## config.mk

```make
export PLATFORM = asap7
export DESIGN_NAME = pipe_scoreboard
export DESIGN_NICKNAME = d
export VERILOG_FILES = /design/src/rtl/pipe_scoreboard.sv
export SDC_FILE = /design/constraint.sdc
export NUM_CORES = 1
export LEC_CHECK = 0
export BUFFER_PORTS_ARGS = -buffer_cell BUFx2_ASAP7_75t_R
export CAP_MARGIN = 20
export CORE_ASPECT_RATIO = 0.8
export CORE_MARGIN = 2.5
export CORE_UTILIZATION = 32
export CORNER = WC
export CTS_CLUSTER_DIAMETER = 20
export CTS_CLUSTER_SIZE = 16
export DETAILED_ROUTE_END_ITERATION = 6
export SYNTH_ARGS = -nofsm -noshare
export SYNTH_HDL_FRONTEND = slang
export SYNTH_SLANG_ARGS = --single-unit
```

## constraint.sdc

```tcl
# times in ps, capacitances in fF
create_clock -name clk -period 670 [get_ports clk]
set_clock_uncertainty 10 [all_clocks]
set_input_delay 67 -clock clk [delete_from_list [all_inputs] [get_ports clk]]
set_output_delay 67 -clock clk [all_outputs]
set_load 1 [all_outputs]
```

## src/rtl/pipe_scoreboard.sv

```systemverilog
// Load-use scoreboard for an in-order RV32I pipe: per-register pending-load counters
// with ID hazard detection, plus a two-state data-memory wait FSM with timeout abort.
//
// state   | meaning
// --------+----------------------------------------------------------
// ST_IDLE | no data access outstanding (zero-wait accesses stay here)
// ST_WAIT | access issued, waiting for dmem_rvalid_ip or timeout
module pipe_scoreboard #(
   parameter int unsigned TIMEOUT = 255
) (
   input  logic        clk,
   input  logic        reset,
   input  logic        id_valid_ip,
   input  logic [6:0]  id_opcode_ip,
   input  logic [4:0]  id_src1_addr_ip,
   input  logic [4:0]  id_src2_addr_ip,
   input  logic [4:0]  id_dest_addr_ip,
   input  logic        wb_load_valid_ip,
   input  logic [4:0]  wb_dest_addr_ip,
   input  logic        ex_kill_ip,
   input  logic        ex_kill_load_ip,
   input  logic [4:0]  ex_kill_dest_addr_ip,
   input  logic        lsu_mem_req_ip,
   input  logic        dmem_rvalid_ip,
   output logic        stall_op,
   output logic        mem_stall_op,
   output logic        issue_op,
   output logic        mem_timeout_op,
   output logic [31:0] load_pending_op
);

   localparam logic [6:0] OPC_LUI    = 7'b0110111;
   localparam logic [6:0] OPC_AUIPC  = 7'b0010111;
   localparam logic [6:0] OPC_JAL    = 7'b1101111;
   localparam logic [6:0] OPC_JALR   = 7'b1100111;
   localparam logic [6:0] OPC_BRANCH = 7'b1100011;
   localparam logic [6:0] OPC_LOAD   = 7'b0000011;
   localparam logic [6:0] OPC_STORE  = 7'b0100011;
   localparam logic [6:0] OPC_OPIMM  = 7'b0010011;
   localparam logic [6:0] OPC_OP     = 7'b0110011;

   localparam logic [7:0] WAIT_LIMIT = 8'(TIMEOUT - 1);

   typedef enum logic {ST_IDLE, ST_WAIT} mem_state_t;

   mem_state_t state_q, state_d;
   logic [7:0] wait_cnt_q, wait_cnt_d;
   logic [1:0] cnt_q [1:31];
   logic [1:0] cnt_d [1:31];

   logic        use_rs1, use_rs2, is_load;
   logic [31:0] pend_vec, full_vec;
   logic        hazard, timeout_hit, mem_stall_int, stall_int, issue_int;

   // ---------------------------------------------------------------- decode
   always_comb begin
      use_rs1 = 1'b0;
      use_rs2 = 1'b0;
      is_load = (id_opcode_ip == OPC_LOAD);
      case (id_opcode_ip)
         OPC_OP, OPC_STORE, OPC_BRANCH: begin
            use_rs1 = 1'b1;
            use_rs2 = 1'b1;
         end
         OPC_OPIMM, OPC_LOAD, OPC_JALR: use_rs1 = 1'b1;
         OPC_LUI, OPC_AUIPC, OPC_JAL:   use_rs1 = 1'b0;
         default:                       use_rs1 = 1'b0;
      endcase
   end

   // x0 has no counter, so bit 0 of both vectors stays low
   always_comb begin
      pend_vec = '0;
      full_vec = '0;
      for (int r = 1; r < 32; r++) begin
         pend_vec[r] = (cnt_q[r] != 2'd0);
         full_vec[r] = (cnt_q[r] == 2'd3);
      end
   end

   always_comb begin
      hazard = id_valid_ip &
               ((use_rs1 & pend_vec[id_src1_addr_ip]) |
                (use_rs2 & pend_vec[id_src2_addr_ip]) |
                (is_load & full_vec[id_dest_addr_ip]));
   end

   // ---------------------------------------------------------------- memory FSM
   always_ff @(posedge clk) begin
      if (reset) begin
         state_q    <= ST_IDLE;
         wait_cnt_q <= 8'd0;
      end else begin
         state_q    <= state_d;
         wait_cnt_q <= wait_cnt_d;
      end
   end

   assign timeout_hit = (state_q == ST_WAIT) & ~dmem_rvalid_ip & (wait_cnt_q == WAIT_LIMIT);

   always_comb begin
      state_d    = state_q;
      wait_cnt_d = wait_cnt_q;
      case (state_q)
         ST_IDLE: begin
            if (lsu_mem_req_ip & ~dmem_rvalid_ip) begin
               state_d    = ST_WAIT;
               wait_cnt_d = 8'd0;
            end
         end
         ST_WAIT: begin
            if (dmem_rvalid_ip | timeout_hit) begin
               state_d    = ST_IDLE;
               wait_cnt_d = 8'd0;
            end else begin
               wait_cnt_d = wait_cnt_q + 8'd1;
            end
         end
         default: begin
            state_d    = ST_IDLE;
            wait_cnt_d = 8'd0;
         end
      endcase
   end

   // the abort cycle itself releases the pipe, hence no stall while timeout_hit
   always_comb begin
      mem_stall_int = 1'b0;
      case (state_q)
         ST_IDLE: mem_stall_int = lsu_mem_req_ip & ~dmem_rvalid_ip;
         ST_WAIT: mem_stall_int = ~dmem_rvalid_ip & ~timeout_hit;
         default: mem_stall_int = 1'b0;
      endcase
      stall_int       = hazard | mem_stall_int;
      issue_int       = id_valid_ip & ~stall_int & ~ex_kill_ip;
      mem_stall_op    = mem_stall_int & ~reset;
      stall_op        = stall_int & ~reset;
      issue_op        = issue_int & ~reset;
      mem_timeout_op  = timeout_hit & ~reset;
      load_pending_op = reset ? 32'd0 : pend_vec;
   end

   // ---------------------------------------------------------------- counters
   always_comb begin
      logic       inc_hit, wb_hit, kill_hit;
      logic [2:0] sum_v, dec_v, diff_v;
      inc_hit  = 1'b0;
      wb_hit   = 1'b0;
      kill_hit = 1'b0;
      sum_v    = 3'd0;
      dec_v    = 3'd0;
      diff_v   = 3'd0;
      for (int r = 1; r < 32; r++) begin
         inc_hit  = issue_int & is_load & (id_dest_addr_ip == 5'(r));
         wb_hit   = wb_load_valid_ip & (wb_dest_addr_ip == 5'(r));
         kill_hit = ex_kill_ip & ex_kill_load_ip & (ex_kill_dest_addr_ip == 5'(r));
         sum_v    = {1'b0, cnt_q[r]} + {2'b00, inc_hit};
         dec_v    = {2'b00, wb_hit} + {2'b00, kill_hit};
         diff_v   = sum_v - dec_v;
         // underflow is a protocol error upstream; clamp rather than wrap
         if (dec_v > sum_v)
            cnt_d[r] = 2'd0;
         else if (diff_v > 3'd3)
            cnt_d[r] = 2'd3;
         else
            cnt_d[r] = diff_v[1:0];
      end
   end

   always_ff @(posedge clk) begin
      for (int r = 1; r < 32; r++) begin
         if (reset)
            cnt_q[r] <= 2'd0;
         else
            cnt_q[r] <= cnt_d[r];
      end
   end

endmodule
```

# After elaboration in Yosys (flattened, before gate mapping)
# Memories as Yosys holds them, arrays and structs flattened.
# Index checks and enable logic that the tools add are counted.
# totals
ff_bits	9
mem_bits_rw	62
in_bits	40
output_inout_bits	36
elab_cells	589
n_memories	1
# op_classes
addsub	94
order_cmp	65
n_eq_ne	132
n_mux	112
bitwise	150
reduce_logical	33
# memory_table
name	words	word_bits	rd	rd_clocked_by_memory_dff	write_ports	line	rtl
cnt_q	31	2	31	0	31	48	logic [1:0] cnt_q [1:31];
# ops
operator	n
equality test 5 bit, second input constant	48
two-way mux 2 bit	93
equality test 5 x 4 -> 1 bit, second input constant	24
bitwise AND 1 bit	109
adder 2 x 1 -> 3 bit	31
greater-than comparator 2 x 3 -> 1 bit	31
greater-than comparator 3 x 2 -> 1 bit, second input constant	31
subtractor 3 x 2 -> 3 bit	31
adder 1 x 1 -> 2 bit	31
equality test 2 bit, second input constant	31
nonzero test 2 bit	31
equality test 5 x 3 -> 1 bit, second input constant	12
bitwise OR 1 bit	35
two-way mux 32 bit	1
equality test 5 x 2 -> 1 bit, second input constant	6
< comparator 5 x 6 -> 1 bit, second input constant	3
two-way mux 8 bit	2
one-hot mux 8 bit (2 select lines)	1
binary-select mux 1 bit (select 5 bit)	3
equality test 5 x 1 -> 1 bit, second input constant	3
equality test 7 x 6 -> 1 bit, second input constant	2
equality test 7 bit, second input constant	2
two-way mux 1 bit	10
adder 8 x 1 -> 8 bit, second input constant	1
8 further kinds	14

# Logic depth before layout (Yosys ltp)
# Gate-level depths: netlist of the first run.
# An unclocked memory read counts as a cell.
# logic_depth
depth_word	20
depth_mapped	17
mapped_depth_nobuf	14

# Least setup slack after synthesis of the first run
# No wires, ideal clock.
# synth_timing
kind	flip-flop to flip-flop
from	reg wait_cnt_q[1]
to	reg, netlist name cnt_q[0][54]
setup_ps	27.4
arrival_time_ps	738.1
t_required_ps	632.6
path_slack_ps	-105.5
stages_incl_launch_ff	15
n_path_buf	1
synth_period_minus_slack_ps	775.5
path_cell_list	DFFHQNx1 OR3x1 OR5x1 OA211x2 NOR3x2 BUFx4f AND4x1 AND4x2 XNOR2x2 AND2x2 FAx1 INVx1 OR4x1 AOI21x1 OR3x2
# synth_lines
item	line	rtl
start: declaration	47	logic [7:0] wait_cnt_q, wait_cnt_d;
start signal: assignment	95	wait_cnt_q <= wait_cnt_d;

==> results of run 1 <==
==> per-layer routing <==
layer	wire length, um	global-route usage
M7	0	0
M3	1720	0.131
M6	0	0
M5	72	0.0116
M2	1630	0.184
M4	637	0.0406
==> power breakdown <==
group	total (mW)	internal, mW	switching (mW)
Combinational	0.0729	0.0316	0.0392
Clock	0.0976	0.0518	0.0457
Sequential	0.104	0.102	0.00178
Total	0.274	0.185	0.0867
==> state kept, by name, summed over array words and instances, names as in the netlist <==
name / count
cnt_q: 62
state_q: 1
wait_cnt_q: 8
==> layout by cell type (no fill, tap or decap), types with 50 or more instances in the layout <==
master	Yosys	routed
AND3x1	108	107
INVx1	161	160
NAND2x1	67	62
BUFx2	55	274
AND4x1	79	67
OR3x1	73	73
NOR2x1	59	59
OR4x1	71	71
XNOR2x2	50	50
DFFHQNx1	71	71
AND2x2	75	63
==> kinds of logic after synthesis <==
family | Yosys count | synth area share
other | 1 | 0.000337
adders and majority gates | 31 | 0.0488
DFF | 71 | 0.160
AOI/OAI and AO/OA | 164 | 0.155
buffers and inverters | 232 | 0.0964
and+or+nand+nor | 630 | 0.460
xor gates and xnor gates | 65 | 0.0804
==> critical path: stages, from the launching register on <==
cell and delay (ps):
DFFHQNx1 106, AND3x1 40, AO211x2 36, OA211x2 53, OR4x1 58, AO32x1 61
BUFx6f 39, BUFx6f 30, BUFx6f 25, AND4x2 29, XNOR2x2 48, NAND2x2 16
FAx1 58, INVx1 33, AND5x1 39, OR4x2 69
==> timing repair <==
action,4_1_cts,5_1_grt
endpoints found under the setup margin,64,64
hold buffers,0,0
pin swaps,84,53
gates cloned,2,2
setup buffers,13,10
gates resized for setup,27,16
==> through the flow <==
step           std cells  worst slack, ps  TNS (ps)
6_report            1612            -93.2     -4278
5_1_grt             1612             -114     -5550
4_1_cts             1603            -90.4     -4101
3_5_place_dp        1572             -112     -4997
3_3_place_gp        1572             -104     -4713
2_1_floorplan       1194             -100     -3696
==> final timing paths <==
check        slack (ps)             to            from  cells past startpoint
min reg2reg         103  wait_cnt_q[5]   wait_cnt_q[5]                      2
max reg2reg         -93    cnt_q[0][6]    cnt_q[0][38]                     15
max                 -93    cnt_q[0][6]    cnt_q[0][38]                     15
min                  49  wait_cnt_q[5]  lsu_mem_req_ip                      4
==> cell type report <==
cell class,count,share of cell area
Tie cell,1,0.000274
Sequential cell,71,0.130
Timing Repair Buffer,340,0.171
Clock buffer,10,0.0126
Inverter,164,0.0455
Clock inverter,6,0.00502
Tap cell,130,0.0237
Multi-Input combinational cell,890,0.613
==> results.json, run 1 <==
{
  "status": "finished with violations",
  "violations": "setup timing",
  "diodes": 0,
  "final_util": 0.406,
  "startpoint_type": "register",
  "yosysUniqueCellTypes": 40,
  "drc": 0,
  "finalCriticalPeriod_ps": 763,
  "fin_ws_ps": -93.2,
  "post-route-period-util": 1.14,
  "cts.path.max_buffers": 2,
  "grt_max_degree": 42,
  "fin_area_um2": 160,
  "root_buffer": "BUFx8",
  "worst_pin_slew_ps": 225,
  "worstPathArrival_ps": 827,
  "synth_commonest_cells": "161 x INVx1, 108 x AND3x1, 79 x AND4x1",
  "drv_cap": 0,
  "tritoncts": "done",
  "syn-cell-area_um2": 130,
  "synth-seq-cells": 71,
  "path_class": "register to register",
  "die_area_um2": 633,
  "drt_iter0_drc": 363,
  "drive_gt1_frac": 0.428,
  "die_h_um": 23.0,
  "synth-async-reset-ratio": 0,
  "slew-limit-headroom": 0.297,
  "hold_class": "primary input to register",
  "nFillCells": 1998,
  "grt_first_pass_wirelength_um": 6040,
  "yosysMostFrequentCell": "INVx1",
  "die_w_um": 27.5,
  "synth-main-ff-cell": "DFFHQNx1",
  "synth_top_area_frac": 0.160,
  "finalMaxSlewViolations": 0,
  "whs_ps": 48.6,
  "grt_usage": 0.0751,
  "ios": 76,
  "synth_area_leaders": "DFFHQNx1 16%, AND3x1 7.3%, AND4x1 6.2%, XNOR2x2 6.2%, OR4x1 5.6%",
  "setup_violations": 64,
  "ant_nets": 0,
  "clk_pin_slew_ps": 28,
  "rows": 65,
  "register_area_um2": 20.7,
  "irDropWorstVdd_uv": 1170,
  "area_growth_pct": 23.2,
  "finalPower_mw": 0.274,
  "numCtsBuffers": 9,
  "fmax_mhz": 1310,
  "insertion_delay_ps": 83,
  "core_area_um2": 393,
  "vias": 12500,
  "synth.avg_cell_area_um2": 0.109,
  "critPathRequiredTime_ps": 734,
  "crit_path_end_kind": "register",
  "nets": 1548,
  "multi_input_area_um2": 97.8,
  "powerDensity_mw_per_mm2": 1720,
  "port_buffers": 74,
  "routedWlPerCell_um": 2.52,
  "via_per_inst": 7.78,
  "clock-sinks": 71,
  "hold_viol": 0,
  "dp_hpwl_um": 3300,
  "overflow": 0,
  "placed_area_um2": 154,
  "rsz0062_at_grt": "true",
  "dr.pass1.iters": 5,
  "synth_top_cell_by_area": "DFFHQNx1",
  "gp_congestion": 0.593,
  "htreeDepth": 3,
  "syn-instance-count": 1194,
  "start_util": 0.330,
  "p_leak_nw": 2380,
  "drt-total-wl_um": 4060,
  "grt_pass1_vias": 10800,
  "worstPathMaxFanout": 6,
  "ys.warnings.count": 2,
  "syn-num-nets": 1265,
  "ys_seq_area_frac": 0.160
}
Note: power is estimated with default switching activity, not from simulation.
==> run 2: changes to the inputs <==
SKIP_LAST_GASP = 1   (was unset)
==> run 2 against run 1 <==
- worst hold slack improved by 1.3 ps
- design area decreased by 0.12%
- the flow still finishes with violations (setup timing)
- sequential power about the same
- sequential share of layout area about the same
- global-route usage about the same
- largest power group unchanged
- non-clock buffer count decreased by 1
- largest cell class unchanged
- clock-buffer cell count unchanged
==> results.json, run 2 (same netlist as run 1, synthesis figures left out) <==
{
  "dr_wl_m4_um": 607,
  "violations": "setup timing",
  "setup-tns-final_ps": -4314,
  "critPathRequiredTime_ps": 733,
  "overflow": 0,
  "final_common_cell": "BUFx2",
  "rsz0062_at_grt": "true",
  "top_regs": "cnt_q: 62 flops, wait_cnt_q: 8 flops, state_q: 1 flops",
  "diodes": 0,
  "tritoncts": "done",
  "drive_gt1_frac": 0.427,
  "status": "finished with violations",
  "finalMaxSlewViolations": 0,
  "drv_cap": 0,
  "worstPathMaxFanout": 11,
  "drt_iter0_drc": 379,
  "htreeDepth": 3,
  "die_area_um2": 633,
  "drc": 0,
  "r2r_cells": 15,
  "dr.pass1.iters": 4,
  "worstPathArrival_ps": 831,
  "drt-total-wl_um": 4070,
  "fmax_mhz": 1300,
  "worst_pin_slew_ps": 227,
  "core_area_um2": 393,
  "slew-limit-headroom": 0.291,
  "wl_m3_um": 1730,
  "ios": 76,
  "routedWlPerCell_um": 2.52,
  "start_util": 0.330,
  "grt_first_pass_wirelength_um": 6040,
  "post-route-period-util": 1.15,
  "crit_path_end_kind": "register",
  "rows": 65,
  "largest_register_ffs": 62,
  "vias": 12600,
  "die_w_um": 27.5,
  "hold_class": "primary input to register",
  "largest_register": "cnt_q",
  "area_growth_pct": 23.1,
  "final_cell_mix": "277 x BUFx2, 160 x INVx1, 107 x AND3x1",
  "clk_pin_slew_ps": 28,
  "irDropWorstVdd_uv": 1170,
  "fin_ws_ps": -97.8,
  "rrSetupSlack_ps": -98,
  "setup_violations": 64,
  "root_buffer": "BUFx8",
  "grt_pass1_vias": 10800,
  "finalCriticalPeriod_ps": 768,
  "clock-sinks": 71,
  "dp_hpwl_um": 3300,
  "path_class": "register to register",
  "powerDensity_mw_per_mm2": 1720,
  "via_per_inst": 7.79,
  "nFillCells": 2001,
  "port_buffers": 74,
  "dp.cells": 1572,
  "m2_length_um": 1660,
  "cts.path.max_buffers": 2,
  "hold_viol": 0,
  "hold_depth": 4,
  "p_leak_nw": 2370,
  "grt_usage": 0.0751,
  "grt_max_degree": 42,
  "die_h_um": 23.0,
  "ant_nets": 0,
  "startpoint_type": "register",
  "gp_congestion": 0.593,
  "nets": 1547,
  "numCtsBuffers": 9,
  "final_cells": 1611,
  "insertion_delay_ps": 83
}
[run 2: cell types whose count changed in the layout (fill, tap and decap cells not counted), sizes merged]
cell and change:
BUF -1
[run 2: path summary, 6_finish.rpt]
kind / start / endpoint
max: cnt_q[0][38] / cnt_q[0][6]
min: lsu_mem_req_ip / wait_cnt_q[5]
min reg2reg: wait_cnt_q[5] / wait_cnt_q[5]
max reg2reg: cnt_q[0][38] / cnt_q[0][6]
[run 2: layout make-up]
type                            instances  area [um^2]  share of cell area
Timing Repair Buffer                  339         27.2               0.171
Clock inverter                          6        0.802             0.00503
Inverter                              164         7.26              0.0455
Clock buffer                           10         2.01              0.0126
Sequential cell                        71         20.7               0.130
Tie cell                                1       0.0437            0.000274
Tap cell                              130         3.79              0.0238
Multi-Input combinational cell        890         97.7               0.613
[run 2: repair_timing]
action | 4_1_cts | 5_1_grt
setup buffers | 13 | 9
endpoints found under the setup margin | 64 | 64
gates cloned | 2 | 2
pin swaps | 82 | 48
hold buffers | 0 | 0
resized for setup | 22 | 17
[run 2: power breakdown]
group          leakage [nW]  switching (mW)  total [mW]  internal, mW
logic                  2140          0.0393      0.0729        0.0315
clock network          49.6          0.0456      0.0975        0.0518
registers               180         0.00177       0.104         0.102
[run 2: worst max-delay path, stage by stage (launching register included)]
cell and delay (ps):
DFFHQNx1 106, AND3x1 40, AO211x2 36, OA211x2 53, OR4x1 58, AO32x1 57, BUFx6f 41, BUFx6f 32
BUFx6f 25, AND4x2 29, XNOR2x2 48, NAND2x2 16, FAx1 60, INVx1 33, AND5x1 40, OR4x2 69
[run 2: per-stage QoR]
stage / utilization / hold slack (ps) / power [mW] / setup slack [ps] / cell area [um^2]
floorplan: - / 83.1 / 0.158 / -100 / 130
finish: 0.406 / 49.9 / 0.274 / -97.8 / 160
global placement: 0.391 / 91.2 / 0.178 / -104 / 154
global route: 0.406 / 53.0 / 0.282 / -114 / 160
CTS: 0.403 / 44.4 / 0.274 / -90.4 / 158
detailed placement: 0.391 / 92.9 / 0.178 / -112 / 154
[run 2: per-layer routing]
metal / GRT usage / vias up
M1: - / 4732
M2: 0.184 / 6807
M3: 0.130 / 958
M4: 0.0411 / 57
M5: 0.0116 / 2
M6: 0 / 0
M7: 0 / -
==> run 3: changes to the inputs <==
GPL_ROUTABILITY_DRIVEN = 1   (was unset)
clock period = 735 ps   (was 670 ps; I/O delays follow)
==> run 3 against run 2 <==
- critical path depth up 1
- global-route usage about the same
- sequential power down 9%
- worst setup slack better by 57 ps
- critical path type unchanged
- design area down 2.2%
- routed wire length down 0.79%
- final cell count down 2.7%
- the flow still finishes with violations (setup timing)
- via count down 3.3%
==> results.json, run 3 (same netlist as run 1, synthesis figures left out) <==
{
  "whs_ps": 55.6,
  "dp_hpwl_um": 3280,
  "cp_slowest_stage_delay_ps": 101,
  "grt_first_pass_wirelength_um": 6010,
  "placed_area_um2": 150,
  "vias": 12100,
  "drc": 0,
  "dp.cells": 1531,
  "core_area_um2": 393,
  "clock-sinks": 71,
  "top_regs": "cnt_q: 62 flops, wait_cnt_q: 8 flops, state_q: 1 flops",
  "fin_ws_ps": -40.4,
  "rows": 65,
  "min_from": "lsu_mem_req_ip",
  "worstPathArrival_ps": 830,
  "drv_cap": 0,
  "slew-limit-headroom": 0.269,
  "grt_usage": 0.0749,
  "r2r_start": "cnt_q[0][60]",
  "insertion_delay_ps": 83,
  "crit_family": "simple AND/OR/NAND/NOR gates",
  "via_per_inst": 7.74,
  "port_buffers": 74,
  "cts.path.max_buffers": 2,
  "hold_viol": 0,
  "final_common_cell": "BUFx2",
  "r2r_cells": 16,
  "final_cells": 1568,
  "crit_start": "cnt_q[0][60]",
  "finalCriticalPeriod_ps": 775,
  "clk_pin_slew_ps": 27,
  "crit_path_end_kind": "register",
  "post-route-period-util": 1.05,
  "setup-tns-final_ps": -1019,
  "diodes": 0,
  "cp.depth": 16,
  "powerDensity_mw_per_mm2": 1610,
  "die_h_um": 23.0,
  "ios": 76,
  "root_buffer": "BUFx8",
  "hold_depth": 4,
  "worstPathMaxFanout": 11,
  "drt_iter0_drc": 264,
  "area_growth_pct": 20.4,
  "cpMaxStageDelayCell": "DFFHQNx1",
  "ant_nets": 0,
  "routedWlPerCell_um": 2.57,
  "die_area_um2": 633,
  "start_util": 0.330,
  "gp_congestion": 0.608,
  "finalPower_mw": 0.251,
  "nFillCells": 1967,
  "rsz0062_at_grt": "true",
  "drt-total-wl_um": 4030,
  "tritoncts": "done",
  "fin_area_um2": 156,
  "finalMaxSlewViolations": 0,
  "final_cell_mix": "230 x BUFx2, 159 x INVx1, 107 x AND3x1",
  "violations": "setup timing",
  "path_class": "register to register",
  "grt_pass1_vias": 10700,
  "numCtsBuffers": 9,
  "largest_register": "cnt_q",
  "p_leak_nw": 2300,
  "postCtsHoldBufs": 0,
  "hold_class": "primary input to register",
  "drive_gt1_frac": 0.410,
  "startpoint_type": "register",
  "largest_register_ffs": 62,
  "cp_num_buf_inv": 4,
  "irDropWorstVdd_uv": 815,
  "worst_pin_slew_ps": 234,
  "dr.pass1.iters": 4,
  "status": "finished with violations",
  "die_w_um": 27.5,
  "setup_violations": 46,
  "nets": 1504,
  "fmax_mhz": 1290,
  "path_cells": "AND2x4 > AO211x2 > OA211x2 > OR5x1 > AO32x1 > BUFx6f > BUFx3 > AND4x2 > AND3x1 > OA21x2 > FAx1 > BUFx2 > INVx1 > OR4x1 > AOI21x1 > OR4x2",
  "htreeDepth": 3,
  "grt_max_degree": 65,
  "critPathRequiredTime_ps": 790,
  "overflow": 0
}
[run 3: cell count changes in the layout (fill, tap and decap cells not counted), sizes merged]
| cell | before | now |
|---|---|---|
| BUF | 349 | 307 |
| INV | 169 | 168 |
[run 3: per-layer routing]
layer	GRT usage	vias up	routed length [um]
M7	0	-	0
M6	0	0	1
M5	0.00843	4	51
M4	0.0386	52	600
M3	0.131	849	1700
M2	0.187	6590	1680
M1	-	4646	-
[run 3: layout make-up]
| type | instances | area (um^2) | share of cell area |
|---|---|---|---|
| sequential | 71 | 20.7 | 0.133 |
| tap | 130 | 3.79 | 0.0243 |
| tie | 1 | 0.0437 | 0.000280 |
| clock inverter | 5 | 0.744 | 0.00476 |
| clock buffer | 11 | 2.22 | 0.0142 |
| timing repair buffer | 296 | 24.2 | 0.155 |
| inverter | 164 | 7.28 | 0.0466 |
| multi-input combinational | 890 | 97.1 | 0.622 |
[run 3: final timing paths]
check,end,slack [ps]
max reg2reg,cnt_q[0][38],-40
max,cnt_q[0][38],-40
min,wait_cnt_q[5],56
min reg2reg,wait_cnt_q[5],103
[run 3: worst reg2reg max path, delay by kind of cell, from the launching register on]
family          cells  stage delay (ps)
simple gates        6              267
compound gates      5              209
buf+inv             4              130
flops               1              101
fa+ha+maj           1               41
[run 3: stage by stage]
step	util	worst slack, ps
after global routing	0.397	-63.1
after floorplan	-	-36.4
final	0.397	-40.4
after CTS	0.393	-36.9
after detailed placement	0.382	-58.9
after global placement	0.382	-54.9
[run 3: power by group]
group	switching [mW]	leakage, nW	total, mW	internal, mW
Clock	0.0409	53.2	0.0923	0.0514
Combinational	0.0351	2070	0.0644	0.0272
Sequential	0.00160	180	0.0945	0.0928
[run 3: timing repair]
item	CTS	global route
endpoints found under the setup margin	49	58
cloned	3	0
setup buffers	12	6
pin swaps	25	75
gates resized for setup	20	32
